<file path="src/rtl/kgp_risc_seq_ctrl_pkg.sv">
// Shared encodings for the KGP-RISC multi-cycle control sequencer.
// Holds opcode/funct values, FSM state and instruction-class enums,
// pc_src / wb_sel mux selects, and the conditional-branch evaluator.
package kgp_risc_seq_ctrl_pkg;

  localparam logic [5:0] OP_RALU = 6'd0;
  localparam logic [5:0] OP_IALU = 6'd1;
  localparam logic [5:0] OP_LW   = 6'd2;
  localparam logic [5:0] OP_SW   = 6'd3;
  localparam logic [5:0] OP_UNC  = 6'd4;
  localparam logic [5:0] OP_COND = 6'd5;
  localparam logic [5:0] OP_HALT = 6'd6;

  // Unconditional branch functs
  localparam logic [4:0] F_B  = 5'd0;
  localparam logic [4:0] F_BR = 5'd1;
  localparam logic [4:0] F_BL = 5'd2;

  // Conditional branch functs
  localparam logic [4:0] F_BLTZ = 5'd0;
  localparam logic [4:0] F_BZ   = 5'd1;
  localparam logic [4:0] F_BNZ  = 5'd2;
  localparam logic [4:0] F_BCY  = 5'd3;
  localparam logic [4:0] F_BNCY = 5'd4;

  localparam logic [4:0] ALU_ADD = 5'd0;

  localparam logic [1:0] PC_SEQ = 2'd0;
  localparam logic [1:0] PC_IMM = 2'd1;
  localparam logic [1:0] PC_REG = 2'd2;

  localparam logic [1:0] WB_ALU  = 2'd0;
  localparam logic [1:0] WB_MEM  = 2'd1;
  localparam logic [1:0] WB_LINK = 2'd2;

  typedef enum logic [2:0] {
    ST_IDLE, ST_FETCH, ST_DECODE, ST_EXEC, ST_MEM, ST_WB, ST_HALT, ST_ERR
  } state_t;

  typedef enum logic [3:0] {
    CL_RALU, CL_IALU, CL_LW, CL_SW, CL_B, CL_BR, CL_BL, CL_COND, CL_HALT, CL_ILL
  } iclass_t;

  // Branch decision for the conditional class, using flags as seen this cycle.
  function automatic logic cond_taken(input logic [4:0] funct,
                                      input logic z, input logic n, input logic c);
    logic t;
    case (funct)
      F_BLTZ:  t = n;
      F_BZ:    t = z;
      F_BNZ:   t = ~z;
      F_BCY:   t = c;
      F_BNCY:  t = ~c;
      default: t = 1'b0;
    endcase
    return t;
  endfunction

endpackage

</file>
<file path="src/rtl/kgp_risc_seq_ctrl_decoder.sv">
// Combinational instruction decoder for the KGP-RISC sequencer.
// Ports:
//   instr_i   - instruction word ([31:26] opcode, [4:0] funct)
//   iclass_o  - instruction class (CL_ILL when not a legal encoding)
//   alu_op_o  - ALU function (funct for R/I ALU, ADD for loads/stores)
//   alu_src_o - 0 = register rt, 1 = immediate
//   legal_o   - encoding is legal
module kgp_risc_seq_ctrl_decoder
  import kgp_risc_seq_ctrl_pkg::*;
(
  input  logic [31:0] instr_i,
  output iclass_t     iclass_o,
  output logic [4:0]  alu_op_o,
  output logic        alu_src_o,
  output logic        legal_o
);

  logic [5:0] opcode;
  logic [4:0] funct;
  logic       unused_instr_bits;

  assign opcode = instr_i[31:26];
  assign funct  = instr_i[4:0];
  // Register/immediate fields are consumed by the datapath, not here.
  assign unused_instr_bits = ^instr_i[25:5];

  always_comb begin
    iclass_o  = CL_ILL;
    alu_op_o  = ALU_ADD;
    alu_src_o = 1'b0;
    case (opcode)
      OP_RALU: begin iclass_o = CL_RALU; alu_op_o = funct; end
      OP_IALU: begin iclass_o = CL_IALU; alu_op_o = funct; alu_src_o = 1'b1; end
      OP_LW:   begin iclass_o = CL_LW; alu_src_o = 1'b1; end
      OP_SW:   begin iclass_o = CL_SW; alu_src_o = 1'b1; end
      OP_UNC: begin
        case (funct)
          F_B:     iclass_o = CL_B;
          F_BR:    iclass_o = CL_BR;
          F_BL:    iclass_o = CL_BL;
          default: iclass_o = CL_ILL;
        endcase
      end
      OP_COND: iclass_o = (funct <= F_BNCY) ? CL_COND : CL_ILL;
      OP_HALT: iclass_o = CL_HALT;
      default: iclass_o = CL_ILL;
    endcase
    legal_o = (iclass_o != CL_ILL);
  end

endmodule

</file>
<file path="src/rtl/kgp_risc_seq_ctrl.sv">
// Multi-cycle control sequencer for the KGP-RISC datapath.
// Steps each instruction through FETCH/DECODE/EXEC/MEM/WB, drives datapath
// enables and mux selects, and handshakes with instruction/data memory.
// Stops in HALT on a HALT instruction, or in ERR on an illegal encoding or a
// memory request left unacknowledged for MEM_TIMEOUT cycles.
// Ports:
//   clk, rst                  - clock, synchronous active-high reset
//   run                       - start/continue, sampled in IDLE and at retire
//   instr                     - instruction word from IR
//   flag_z/flag_n/flag_c      - registered ALU flags
//   imem_ack, dmem_ack        - memory acknowledges
//   imem_req, dmem_req, dmem_we, ir_we, pc_we, pc_src, reg_we, wb_sel,
//   alu_src, alu_op, flags_we - datapath/memory control
//   halted, err               - core stopped / stopped on error
//   instret                   - retired instruction count (wraps)
module kgp_risc_seq_ctrl
  import kgp_risc_seq_ctrl_pkg::*;
#(
  parameter int MEM_TIMEOUT = 16,
  parameter int CNT_W       = 32
) (
  input  logic             clk,
  input  logic             rst,
  input  logic             run,
  input  logic [31:0]      instr,
  input  logic             flag_z,
  input  logic             flag_n,
  input  logic             flag_c,
  input  logic             imem_ack,
  input  logic             dmem_ack,
  output logic             imem_req,
  output logic             dmem_req,
  output logic             dmem_we,
  output logic             ir_we,
  output logic             pc_we,
  output logic [1:0]       pc_src,
  output logic             reg_we,
  output logic [1:0]       wb_sel,
  output logic             alu_src,
  output logic [4:0]       alu_op,
  output logic             flags_we,
  output logic             halted,
  output logic             err,
  output logic [CNT_W-1:0] instret
);

  // Counter only needs to reach MEM_TIMEOUT-1: the last unacked cycle is
  // detected by value, and the ERR transition replaces the final increment.
  localparam int WAIT_W = (MEM_TIMEOUT > 1) ? $clog2(MEM_TIMEOUT) : 1;
  localparam logic [WAIT_W-1:0] WAIT_LAST = WAIT_W'(MEM_TIMEOUT - 1);

  state_t            state_q, state_d;
  iclass_t           cls_q, cls_d;
  logic [4:0]        alu_op_q, alu_op_d;
  logic              alu_src_q, alu_src_d;
  logic [4:0]        funct_q, funct_d;
  logic [WAIT_W-1:0] wait_q, wait_d;
  logic [CNT_W-1:0]  instret_q, instret_d;

  iclass_t    dec_cls;
  logic [4:0] dec_alu_op;
  logic       dec_alu_src;
  logic       dec_legal;
  logic       retire;
  logic       wait_last;

  kgp_risc_seq_ctrl_decoder u_dec (
    .instr_i   (instr),
    .iclass_o  (dec_cls),
    .alu_op_o  (dec_alu_op),
    .alu_src_o (dec_alu_src),
    .legal_o   (dec_legal)
  );

  assign wait_last = (wait_q == WAIT_LAST);
  assign instret   = instret_q;

  always_ff @(posedge clk) begin
    if (rst) begin
      state_q   <= ST_IDLE;
      cls_q     <= CL_RALU;
      alu_op_q  <= '0;
      alu_src_q <= 1'b0;
      funct_q   <= '0;
      wait_q    <= '0;
      instret_q <= '0;
    end else begin
      state_q   <= state_d;
      cls_q     <= cls_d;
      alu_op_q  <= alu_op_d;
      alu_src_q <= alu_src_d;
      funct_q   <= funct_d;
      wait_q    <= wait_d;
      instret_q <= instret_d;
    end
  end

  always_comb begin
    state_d   = state_q;
    cls_d     = cls_q;
    alu_op_d  = alu_op_q;
    alu_src_d = alu_src_q;
    funct_d   = funct_q;
    wait_d    = wait_q;
    instret_d = instret_q;
    retire    = 1'b0;
    imem_req  = 1'b0;
    dmem_req  = 1'b0;
    dmem_we   = 1'b0;
    ir_we     = 1'b0;
    pc_we     = 1'b0;
    pc_src    = PC_SEQ;
    reg_we    = 1'b0;
    wb_sel    = WB_ALU;
    alu_src   = 1'b0;
    alu_op    = '0;
    flags_we  = 1'b0;

    case (state_q)
      ST_IDLE: begin
        if (run) begin
          state_d = ST_FETCH;
          wait_d  = '0;
        end
      end
      ST_FETCH: begin
        imem_req = 1'b1;
        // An ack on the last allowed cycle still wins over the timeout.
        if (imem_ack) begin
          ir_we   = 1'b1;
          state_d = ST_DECODE;
          wait_d  = '0;
        end else if (wait_last) begin
          state_d = ST_ERR;
        end else begin
          wait_d = wait_q + WAIT_W'(1);
        end
      end
      ST_DECODE: begin
        cls_d     = dec_cls;
        alu_op_d  = dec_alu_op;
        alu_src_d = dec_alu_src;
        funct_d   = instr[4:0];
        if (!dec_legal)                state_d = ST_ERR;
        else if (dec_cls == CL_HALT)   state_d = ST_HALT;
        else                           state_d = ST_EXEC;
      end
      ST_EXEC: begin
        alu_op  = alu_op_q;
        alu_src = alu_src_q;
        case (cls_q)
          CL_RALU, CL_IALU: begin flags_we = 1'b1; state_d = ST_WB; end
          CL_LW, CL_SW:     begin state_d = ST_MEM; wait_d = '0; end
          CL_BL:            state_d = ST_WB;
          CL_B:  begin pc_we = 1'b1; pc_src = PC_IMM; retire = 1'b1; end
          CL_BR: begin pc_we = 1'b1; pc_src = PC_REG; retire = 1'b1; end
          CL_COND: begin
            pc_we  = 1'b1;
            pc_src = cond_taken(funct_q, flag_z, flag_n, flag_c) ? PC_IMM : PC_SEQ;
            retire = 1'b1;
          end
          default: state_d = ST_ERR;
        endcase
      end
      ST_MEM: begin
        dmem_req = 1'b1;
        dmem_we  = (cls_q == CL_SW);
        if (dmem_ack) begin
          wait_d = '0;
          if (cls_q == CL_SW) begin
            pc_we  = 1'b1;
            retire = 1'b1;
          end else begin
            state_d = ST_WB;
          end
        end else if (wait_last) begin
          state_d = ST_ERR;
        end else begin
          wait_d = wait_q + WAIT_W'(1);
        end
      end
      ST_WB: begin
        reg_we = 1'b1;
        pc_we  = 1'b1;
        case (cls_q)
          CL_LW:   wb_sel = WB_MEM;
          CL_BL:   begin wb_sel = WB_LINK; pc_src = PC_IMM; end
          default: wb_sel = WB_ALU;
        endcase
        retire = 1'b1;
      end
      default: ;
    endcase

    halted = (state_q == ST_HALT) || (state_q == ST_ERR);
    err    = (state_q == ST_ERR);

    if (retire) begin
      instret_d = instret_q + CNT_W'(1);
      state_d   = run ? ST_FETCH : ST_IDLE;
      wait_d    = '0;
    end
  end

endmodule

</file>
<file path="config.mk">
export PLATFORM = ihp-sg13g2
export DESIGN_NAME = kgp_risc_seq_ctrl
export DESIGN_NICKNAME = d
export VERILOG_FILES = /design/src/rtl/kgp_risc_seq_ctrl_pkg.sv /design/src/rtl/kgp_risc_seq_ctrl_decoder.sv /design/src/rtl/kgp_risc_seq_ctrl.sv
export SDC_FILE = /design/constraint.sdc
export NUM_CORES = 1
export LEC_CHECK = 0
export BUFFER_PORTS_ARGS = -buffer_cell sg13g2_buf_2
export CORE_MARGIN = 30
export CORE_UTILIZATION = 49
export CTS_BUF_LIST = sg13g2_buf_8 sg13g2_buf_16
export DETAILED_ROUTE_END_ITERATION = 12
export PLACE_DENSITY_LB_ADDON = 0.15
export SETUP_SLACK_MARGIN = 0.3
export SYNTH_ARGS = -nofsm -noshare
export SYNTH_HDL_FRONTEND = slang
export SYNTH_HIERARCHICAL = 1
export SYNTH_SLANG_ARGS = --single-unit
</file>
<file path="constraint.sdc">
create_clock -name clk -period 1.9 [get_ports clk]
set_clock_uncertainty 0.05 [all_clocks]
set_input_delay 0.095 -clock clk [delete_from_list [all_inputs] [get_ports clk]]
set_output_delay 0.095 -clock clk [all_outputs]
set_load 0.005 [all_outputs]
</file>
==> results.py, run 1 <==
metrics = {
    "drt": {
        "wirelength_um": 12100,
        "drc_errors": 0,
        "vias": 3070,
        "post_drt_wl_per_cell_um": 21.8,
        "via_per_inst": 5.52,
        "ant_nets": 0,
        "drt_iter0_markers": 153,
        "first_pass_iters": 4,
    },
    "cts": {
        "clk_pin_slew_ns": 0.03,
        "cts_max_path_buffers": 2,
        "cts_htree_levels": 3,
        "cts_tree": "built",
        "numCtsBuffers": 9,
        "root_buffer": "buf_8",
        "clk_latency_ns": 0.17,
        "cts_sinks": 54,
    },
    "yosys": {
        "synth_cells": 413,
        "syn_avg_cell_area_um2": 14.6,
        "ys.warnings.count": 4,
        "synth-seq-cells": 54,
        "synth.distinct_cells": 30,
        "syn_area_um2": 6030,
        "synth_area_leaders": "dfrbpq_1, mux2_1, nand2_1",
        "synth_top_area_cell": "dfrbpq_1",
        "ys_seq_area_share_pct": 43.9,
        "synth_top_area_share_pct": 43.9,
    },
    "worst_setup_path": {
        "critPathSlowestCell": "dfrbpq_1",
        "crit_chain": "nand4_1 > nor3_2 > nand4_1 > buf_1 > nor4_1 > mux2_1",
        "crit_path_end_kind": "flop",
        "cp.buffers_inverters": 1,
        "crit_cells": 6,
        "cp-startpoint": "instret[3]$_SDFFE_PP0P_",
        "cp.required_ns": 1.91,
        "cp_common_cell": "nand4_1",
        "path_delay_family": "simple AND/OR/NAND/NOR gates",
        "r2r_start": "instret[3]$_SDFFE_PP0P_",
        "rrSetupSlack_ns": 0.41,
        "max_stage_delay_ns": 0.23,
        "arrival_ns": 1.50,
        "startpoint_type": "flop",
        "crit_type": "reg -> reg",
        "ff2ff_path_depth": 6,
        "endpoint": "instret[30]$_SDFFE_PP0P_",
        "worst-path-max-fanout": 8,
        "reg2reg_to": "instret[30]$_SDFFE_PP0P_",
    },
    "placed_design": {
        "dp.cells": 543,
        "dp_hpwl_um": 9760,
        "io_buffer_count": 69,
        "placed_area_um2": 7090,
        "gp_congestion": 0.521,
    },
    "hold_path": {
        "hp-class": "in -> reg",
    },
    "global_route": {
        "grt_pass1_vias": 3098,
        "grt_max_degree": 9,
        "track_usage_pct": 5.71,
        "grt-ovfl-total": 0,
        "grt_pass1_wl_um": 19200,
        "antenna_found_initial": 0,
    },
    "floorplan": {
        "ios": 91,
        "core_area_um2": 12100,
        "start_util_pct": 49.8,
        "die_area_um2": 29200,
        "num_tap_cells": 0,
        "die_h_um": 171,
        "die_w_um": 171,
        "rows": 29,
    },
    "sta": {
        "period_needed_ns": 1.49,
        "hold_violations": 0,
        "slew_violations": 0,
        "min_period_over_period_pct": 78.5,
        "finalSetupTns_ns": 0,
        "finalSetupViolCount": 0,
        "drv_fanout": 0,
        "slew_headroom_pct": 89.6,
        "tightestPinTransition_ns": 0.260,
        "max_freq_mhz": 670,
        "rsz0062_at_grt": "no",
    },
    "power_and_ir_drop": {
        "peakVddDrop_v": 0.00443,
        "pwr_density_cell_nw_per_um2": 318,
        "p_leak_nw": 325,
    },
    "status": {
        "status": "finished, final reports clean",
    },
    "layout": {
        "diodes": 0,
        "fin_area_um2": 7340,
        "multi_input_area_um2": 3060,
        "drive_gt1_share_pct": 16.0,
        "final_common_cell": "buf_2",
        "seqCellArea_um2": 2650,
        "stdcell_count": 556,
        "layout.cells.most_common_list": "buf_2, tiehi, dfrbpq_1, nand2_1, nor2_1",
        "finalNetCount": 596,
        "syn2layout_area_growth_pct": 21.8,
        "fill_cells": 681,
    },
    "run": {
        "cap_viol_max_count": 0,
    },
}
[synthesized netlist by cell type]
cell	n
nor3_2	3
xnor2_1	1
nand2_1	46
nand4_1	8
nand3b_1	9
nor2b_1	25
nand3_1	10
mux2_1	21
nor2_1	42
or4_1	1
nor4_1	10
or2_1	2
a22oi_1	4
and4_1	6
tiehi	1
inv_1	27
nor4_2	1
nor3_1	24
or3_1	5
buf_2	4
and3_1	5
o21ai_1	24
nand2b_1	5
a221oi_1	3
buf_1	15
buf_4	2
dfrbpq_1	54
and2_1	19
a21o_1	2
a21oi_1	34
[kinds of logic after synthesis]
kind of cell	Yosys count	share of synthesized area, %
simple gates	221	33.5
buf+inv	48	5.33
flops	54	43.9
mux	21	6.32
other cells	1	0.120
compound gates	67	10.6
xor+xnor	1	0.241
[final cells by class]
cell class                      count  area share [%]
Inverter                           27            2.00
Sequential cell                    54            36.1
Timing Repair Buffer              100            11.8
Tie cell                           54            5.34
Clock buffer                        9            2.89
Clock inverter                      2           0.148
Multi-Input combinational cell    310            41.8
[worst reg2reg max path, stage by stage, from the launching register on]
cell	delay, ns
dfrbpq_1	0.23
nand4_1	0.19
nor3_2	0.21
nand4_1	0.16
buf_1	0.16
nor4_1	0.18
mux2_1	0.21
[registers in the layout (all words and copies together) (netlist names)]
register,flops
funct_q,5
cls_q,4
alu_src_q,1
instret,32
alu_op_q,5
state_q,3
wait_q,4
[layer usage]
metal | track usage [%] | wire length [um]
Metal5 | 0 | 0
Metal4 | 0 | 136
Metal3 | 9.03 | 5450
Metal2 | 14.4 | 6530
[power by group]
part	switching, mW	internal, mW
Clock	0.268	0.352
Combinational	0.0949	0.0543
Sequential	0.00859	1.55
Total	0.371	1.96
[metrics by stage]
| stage | setup WS, ns | hold slack [ns] | power, mW | utilization [%] |
|---|---|---|---|---|
| floorplan | 0.538 | 0.151 | 1.67 | - |
| finish | 0.408 | 0.0722 | 2.33 | 60.6 |
| global placement | 0.396 | 0.238 | 1.72 | 58.5 |
| CTS | 0.355 | 0.0599 | 2.35 | 60.4 |
| detailed placement | 0.360 | 0.240 | 1.72 | 58.5 |
| global route | 0.302 | 0.0740 | 2.41 | 60.6 |
[worst min path at each step]
stage                              from  slack, ns                  endpoint  cells past startpoint
3_5_place_dp   alu_op_q[4]$_SDFFE_PP0P_       0.24  alu_op_q[4]$_SDFFE_PP0P_                      2
4_1_cts                        instr[4]       0.06   funct_q[4]$_SDFFE_PP0P_                      3
2_1_floorplan                  instr[0]       0.15   funct_q[0]$_SDFFE_PP0P_                      2
5_1_grt                        instr[4]       0.07   funct_q[4]$_SDFFE_PP0P_                      3
6_report                       instr[4]       0.07   funct_q[4]$_SDFFE_PP0P_                      3
3_3_place_gp     alu_src_q$_SDFFE_PP0P_       0.24    alu_src_q$_SDFFE_PP0P_                      2
[timing repair]
item                                    in CTS  in global routing
setup buffers                                0                  2
endpoints found under the setup margin       0                 17
endpoints found under the hold margin        0                  0
hold buffers                                 0                  0
resized for setup                            0                  4
Note: power is estimated with default switching activity, not from simulation.
==> run 2, diff against run 1 <==
- ABC_AREA: not set -> 1
- clock period: 1.9 -> 1.5 ns (I/O delays scaled with it)
==> results.py, run 2 <==
metrics = {
    "status": {
        "status": "finished, violations left",
        "violations": "setup timing",
    },
    "yosys": {
        "syn_avg_cell_area_um2": 13.6,
        "muxShareOfSynthArea_pct": 0,
        "synth_cells": 408,
        "ys.warnings.count": 4,
        "synth-seq-cells": 54,
        "synth_compound_area_share_pct": 10.0,
        "synth_area_leaders": "dfrbpq_1, nor2_1, nor3_1",
        "ys.flop_type": "dfrbpq_1",
        "synth-xor-area-share_pct": 0.261,
        "synth_top_area_share_pct": 47.6,
        "ys_seq_area_share_pct": 47.6,
        "synth_top_area_cell": "dfrbpq_1",
        "synth.distinct_cells": 27,
        "synth_comb_area_leader": "simple AND/OR/NAND/NOR gates",
        "synthSimpleGateAreaFrac_pct": 34.2,
        "synth.most_common_cell": "nor2_1",
        "synthTopCellsByCount": "nor2_1, inv_1, dfrbpq_1",
        "syn_area_um2": 5560,
    },
    "placed_design": {
        "dp.cells": 596,
        "io_buffer_count": 69,
        "post-place-ws_ns": -0.163,
        "dp_hpwl_um": 9900,
        "gp_congestion": 0.514,
        "placed_area_um2": 7080,
    },
    "global_route": {
        "grt_max_degree": 9,
        "antenna_found_initial": 0,
        "track_usage_pct": 6.35,
        "grt_pass1_wl_um": 20700,
        "grt-ovfl-total": 0,
        "grt_pass1_vias": 3338,
    },
    "power_and_ir_drop": {
        "peakVddDrop_v": 0.0154,
        "power_mw": 4.44,
        "pwr_density_cell_nw_per_um2": 523,
        "p_leak_nw": 227,
    },
    "layout": {
        "drive_gt1_share_pct": 34.7,
        "fin_area_um2": 8500,
        "finalNetCount": 718,
        "syn2layout_area_growth_pct": 52.9,
        "layout.cells.most_common_list": "buf_1, buf_2, inv_1, tiehi, dfrbpq_1",
        "largest_register_ffs": 32,
        "final_common_cell": "buf_1",
        "stdcell_count": 683,
        "postLayoutCoreUtil_pct": 75.7,
        "diodes": 0,
    },
    "floorplan": {
        "die_area_um2": 27700,
        "die_w_um": 166,
        "die_h_um": 166,
        "start_util_pct": 49.5,
        "num_tap_cells": 0,
        "ios": 91,
        "rows": 28,
        "core_area_um2": 11200,
    },
    "sta": {
        "setup_slack_ns": -0.227,
        "max_freq_mhz": 579,
        "finalSetupTns_ns": -2.21,
        "period_needed_ns": 1.73,
        "tightestPinTransition_ns": 0.277,
        "min_period_over_period_pct": 115,
        "slew_violations": 0,
        "fin_hold_ws_ns": 0.0405,
        "drv_fanout": 0,
        "rsz0062_at_grt": "yes",
        "slew_headroom_pct": 88.9,
        "finalSetupViolCount": 25,
        "hold_violations": 0,
    },
    "hold_path": {
        "hp-class": "in -> reg",
        "hold-path-endpoint": "instret[8]$_SDFFE_PP0P_",
        "hp-start": "rst",
        "hold_depth": 2,
    },
    "cts": {
        "root_buffer": "buf_8",
        "numCtsBuffers": 9,
        "clk_latency_ns": 0.17,
        "clk_pin_slew_ns": 0.03,
        "cts_htree_levels": 3,
        "cts_max_path_buffers": 2,
        "cts_sinks": 54,
        "cts_tree": "built",
        "cts_hold_buf": 0,
    },
    "worst_setup_path": {
        "reg2reg_to": "state_q[0]$_SDFFE_PP0P_",
        "worst-path-max-fanout": 4,
        "crit_type": "reg -> reg",
        "cp.buffers_inverters": 12,
        "ff2ff_path_depth": 19,
        "cp_common_cell": "buf_1",
        "crit_path_end_kind": "flop",
        "cp.required_ns": 1.50,
        "crit_chain": "nor2_2 > nand2_2 > buf_1 > buf_1 > buf_1 > buf_1 > buf_1 > buf_1 > buf_1 > buf_1 > buf_1 > buf_1 > buf_1 > buf_2 > a22oi_1 > nor3_2 > nor2_2 > a21oi_2 > nor2_2",
        "r2r_start": "state_q[0]$_SDFFE_PP0P_",
        "arrival_ns": 1.73,
        "crit_cells": 19,
        "startpoint_type": "flop",
        "rrSetupSlack_ns": -0.23,
        "path_delay_family": "buffers and inverters",
        "critPathSlowestCell": "dfrbpq_2",
        "max_stage_delay_ns": 0.21,
    },
    "drt": {
        "drc_errors": 0,
        "metal3_length_um": 5530,
        "wirelength_um": 14400,
        "metal2_length_um": 8110,
        "wl_metal4_um": 767,
        "via_per_inst": 5.13,
        "post_drt_wl_per_cell_um": 21.1,
        "ant_nets": 0,
        "drt_iter0_markers": 275,
        "vias": 3504,
        "first_pass_iters": 4,
    },
    "run": {
        "cap_viol_max_count": 0,
    },
}
==> run 2: cell count changes in the layout (fill, tap and decap cells not counted), sizes merged, moves of 13 or more <==
cell   previous run  this run
buf             109       224
inv              29        71
nor2             42        70
mux2             21         0
nor3             27        47
and2             19         2
nand2            46        59
==> run 2: how the worst max path moves through the flow <==
stage	startpoint	to	slack, ns
3_5_place_dp	state_q[1]$_SDFFE_PP0P_	instret[28]$_SDFFE_PP0P_	-0.16
5_1_grt	state_q[0]$_SDFFE_PP0P_	state_q[0]$_SDFFE_PP0P_	-0.33
2_1_floorplan	state_q[1]$_SDFFE_PP0P_	instret[28]$_SDFFE_PP0P_	-0.16
3_3_place_gp	instret[3]$_SDFFE_PP0P_	instret[28]$_SDFFE_PP0P_	-0.13
4_1_cts	state_q[1]$_SDFFE_PP0P_	instret[31]$_SDFFE_PP0P_	-0.11
6_report	state_q[0]$_SDFFE_PP0P_	state_q[0]$_SDFFE_PP0P_	-0.23
==> run 2: cell families after synthesis <==
group | Yosys count
AO/OA/AOI/OAI | 59
AND/OR/NAND/NOR | 220
buffers and inverters | 73
XOR/XNOR | 1
other | 1
flip-flops | 54
==> run 2: area by class of cell <==
cell class                      instances  area, um2
Multi-Input combinational cell        280       2880
Fill cell                             504       2730
Sequential cell                        54       2650
Timing Repair Buffer                  215       1930
Inverter                               64        397
Tie cell                               54        392
Clock buffer                            9        212
Clock inverter                          7       38.1
==> run 2: layer usage <==
layer   part of all wire [%]  global-route usage (%)
Metal5                     0                       0
Metal4                   5.3                  0.0478
Metal2                    56                    17.0
Metal3                    38                    9.23
==> run 2: power breakdown <==
group | internal [mW] | switching (mW) | total [mW]
clock | 0.456 | 0.362 | 0.819
combinational | 0.640 | 0.700 | 1.34
sequential | 2.20 | 0.0869 | 2.28
total | 3.29 | 1.15 | 4.44
==> run 2: what timing repair did <==
item	in CTS	in global routing
pin swaps	19	29
resized for setup	43	87
setup endpoints to repair	40	61
gates cloned	0	0
setup buffers	34	37
endpoints found under the hold margin	0	0
==> run 3, diff against run 2 <==
- ABC_AREA: 1 -> not set
- clock period: 1.5 -> 1.7 ns (I/O delays scaled with it)
==> results.py, run 3 (synthesis results as in run 1) <==
metrics = {
    "cts": {
        "clk_pin_slew_ns": 0.03,
        "numCtsBuffers": 9,
        "cts_tree": "built",
        "cts_max_path_buffers": 2,
        "cts_htree_levels": 3,
        "root_buffer": "buf_8",
        "clk_latency_ns": 0.17,
        "cts_sinks": 54,
        "cts_hold_buf": 0,
    },
    "sta": {
        "period_needed_ns": 1.44,
        "slew_violations": 0,
        "min_period_over_period_pct": 84.5,
        "hold_violations": 0,
        "max_freq_mhz": 696,
        "finalSetupTns_ns": 0,
        "rsz0062_at_grt": "yes",
        "finalSetupViolCount": 0,
        "tightestPinTransition_ns": 0.245,
        "setup_slack_ns": 0.263,
        "slew_headroom_pct": 90.2,
        "drv_fanout": 0,
    },
    "layout": {
        "stdcell_count": 592,
        "diodes": 0,
        "layout.cells.most_common_list": "buf_2, tiehi, buf_1, nand2_1, dfrbpq_1",
        "postLayoutCoreUtil_pct": 64.5,
        "finalNetCount": 632,
        "fill_cells": 654,
        "drive_gt1_share_pct": 21.1,
        "fin_area_um2": 7800,
        "largest_register_ffs": 32,
        "seqCellArea_um2": 2660,
        "syn2layout_area_growth_pct": 29.4,
        "final_common_cell": "buf_2",
        "multi_input_area_um2": 3180,
    },
    "placed_design": {
        "post-place-ws_ns": 0.164,
        "dp_hpwl_um": 9710,
        "dp.cells": 544,
        "placed_area_um2": 7090,
        "io_buffer_count": 69,
        "gp_congestion": 0.521,
    },
    "drt": {
        "ant_nets": 0,
        "drc_errors": 0,
        "post_drt_wl_per_cell_um": 21.6,
        "wl_metal4_um": 300,
        "vias": 3345,
        "metal2_length_um": 7000,
        "via_per_inst": 5.65,
        "wirelength_um": 12800,
        "first_pass_iters": 4,
        "drt_iter0_markers": 167,
        "metal3_length_um": 5510,
    },
    "floorplan": {
        "ios": 91,
        "die_area_um2": 29200,
        "core_area_um2": 12100,
        "die_h_um": 171,
        "die_w_um": 171,
        "start_util_pct": 49.8,
        "rows": 29,
        "num_tap_cells": 0,
    },
    "worst_setup_path": {
        "crit_type": "reg -> reg",
        "rrSetupSlack_ns": 0.26,
        "r2r_start": "cls_q[1]$_SDFFE_PP0P_",
        "crit_path_end_kind": "flop",
        "max_stage_delay_ns": 0.25,
        "worst-path-max-fanout": 6,
        "reg2reg_to": "instret[26]$_SDFFE_PP0P_",
        "cp.required_ns": 1.71,
        "cp_common_cell": "nor4_2",
        "critPathSlowestCell": "dfrbpq_1",
        "crit_chain": "nand2b_1 > nor4_2 > nor3_2 > buf_8 > buf_4 > buf_2 > nor4_2 > mux2_1",
        "arrival_ns": 1.44,
        "ff2ff_path_depth": 8,
        "startpoint_type": "flop",
    },
    "global_route": {
        "grt_max_degree": 9,
        "grt_pass1_wl_um": 19500,
        "grt-ovfl-total": 0,
        "use_metal3_pct": 9.13,
        "grt_pass1_vias": 3179,
        "grt-busiest-layer": "Metal2",
        "grt_use_metal4_pct": 0,
        "grt_use_metal2_pct": 14.7,
        "track_usage_pct": 5.80,
        "antenna_found_initial": 0,
    },
    "power_and_ir_drop": {
        "peakVddDrop_v": 0.00329,
        "pwr_density_cell_nw_per_um2": 336,
        "p_leak_nw": 301,
    },
    "hold_path": {
        "hp-start": "instr[3]",
        "hold_depth": 3,
        "hold-path-endpoint": "funct_q[3]$_SDFFE_PP0P_",
        "hp-class": "in -> reg",
    },
    "status": {
        "status": "finished, final reports clean",
    },
    "run": {
        "cap_viol_max_count": 0,
    },
}
[run 3: cell count changes in the layout (fill, tap and decap cells not counted), sizes merged, moves of 6 or more]
cell	previous run	this run
buf	224	145
inv	71	29
nor2	70	42
mux2	0	21
nor3	47	27
and2	2	19
nand2	59	46
nor2b	15	25
nor4	3	11
and4	0	6
nand4	2	8
[run 3: stage by stage]
stage / hold WS, ns / power, mW
floorplan: 0.141 / 1.87
global placement: 0.237 / 1.92
detailed placement: 0.242 / 1.93
CTS: 0.0527 / 2.64
global route: 0.0526 / 2.71
finish: 0.0676 / 2.62
[run 3: report_power, final]
group	switching [mW]	total [mW]	internal, mW
Sequential	0.00888	1.75	1.74
Combinational	0.108	0.174	0.0656
Clock	0.307	0.700	0.394
[run 3: layout make-up]
| class | count | area share, % |
|---|---|---|
| Multi-Input combinational cell | 310 | 40.8 |
| Sequential cell | 54 | 34.1 |
| Timing Repair Buffer | 136 | 15.2 |
| Tie cell | 54 | 5.02 |
| Clock buffer | 9 | 2.72 |
| Inverter | 27 | 2.00 |
| Clock inverter | 2 | 0.140 |
[run 3: how the worst max path moves through the flow]
stage | from | cells past startpoint | slack, ns | end
2_1_floorplan | instret[4]$_SDFFE_PP0P_ | 6 | 0.34 | instret[30]$_SDFFE_PP0P_
3_3_place_gp | state_q[1]$_SDFFE_PP0P_ | 7 | 0.22 | instret[4]$_SDFFE_PP0P_
3_5_place_dp | state_q[1]$_SDFFE_PP0P_ | 7 | 0.16 | instret[4]$_SDFFE_PP0P_
4_1_cts | state_q[2]$_SDFFE_PP0P_ | 10 | 0.30 | pc_src[0]
5_1_grt | cls_q[1]$_SDFFE_PP0P_ | 8 | 0.20 | instret[26]$_SDFFE_PP0P_
6_report | cls_q[1]$_SDFFE_PP0P_ | 8 | 0.26 | instret[26]$_SDFFE_PP0P_
[run 3: critical path, delay by kind of cell, from the launching register on]
kind,cells,cell delay (ns)
buf+inv,3,0.29
simple gates,4,0.54
mux,1,0.19
flops,1,0.25
[run 3: timing repair]
| action | 4_1_cts | 5_1_grt |
|---|---|---|
| setup endpoints to repair | 24 | 38 |
| gates resized for setup | 13 | 31 |
| pin swaps | 6 | 14 |
| setup buffers | 17 | 20 |
| gates cloned | 0 | 0 |
[run 3: per-layer routing]
metal,vias to the layer above,share of wire [%]
Metal1,1766,-
Metal2,1510,55
Metal3,69,43
Metal4,0,2.3
Metal5,-,0
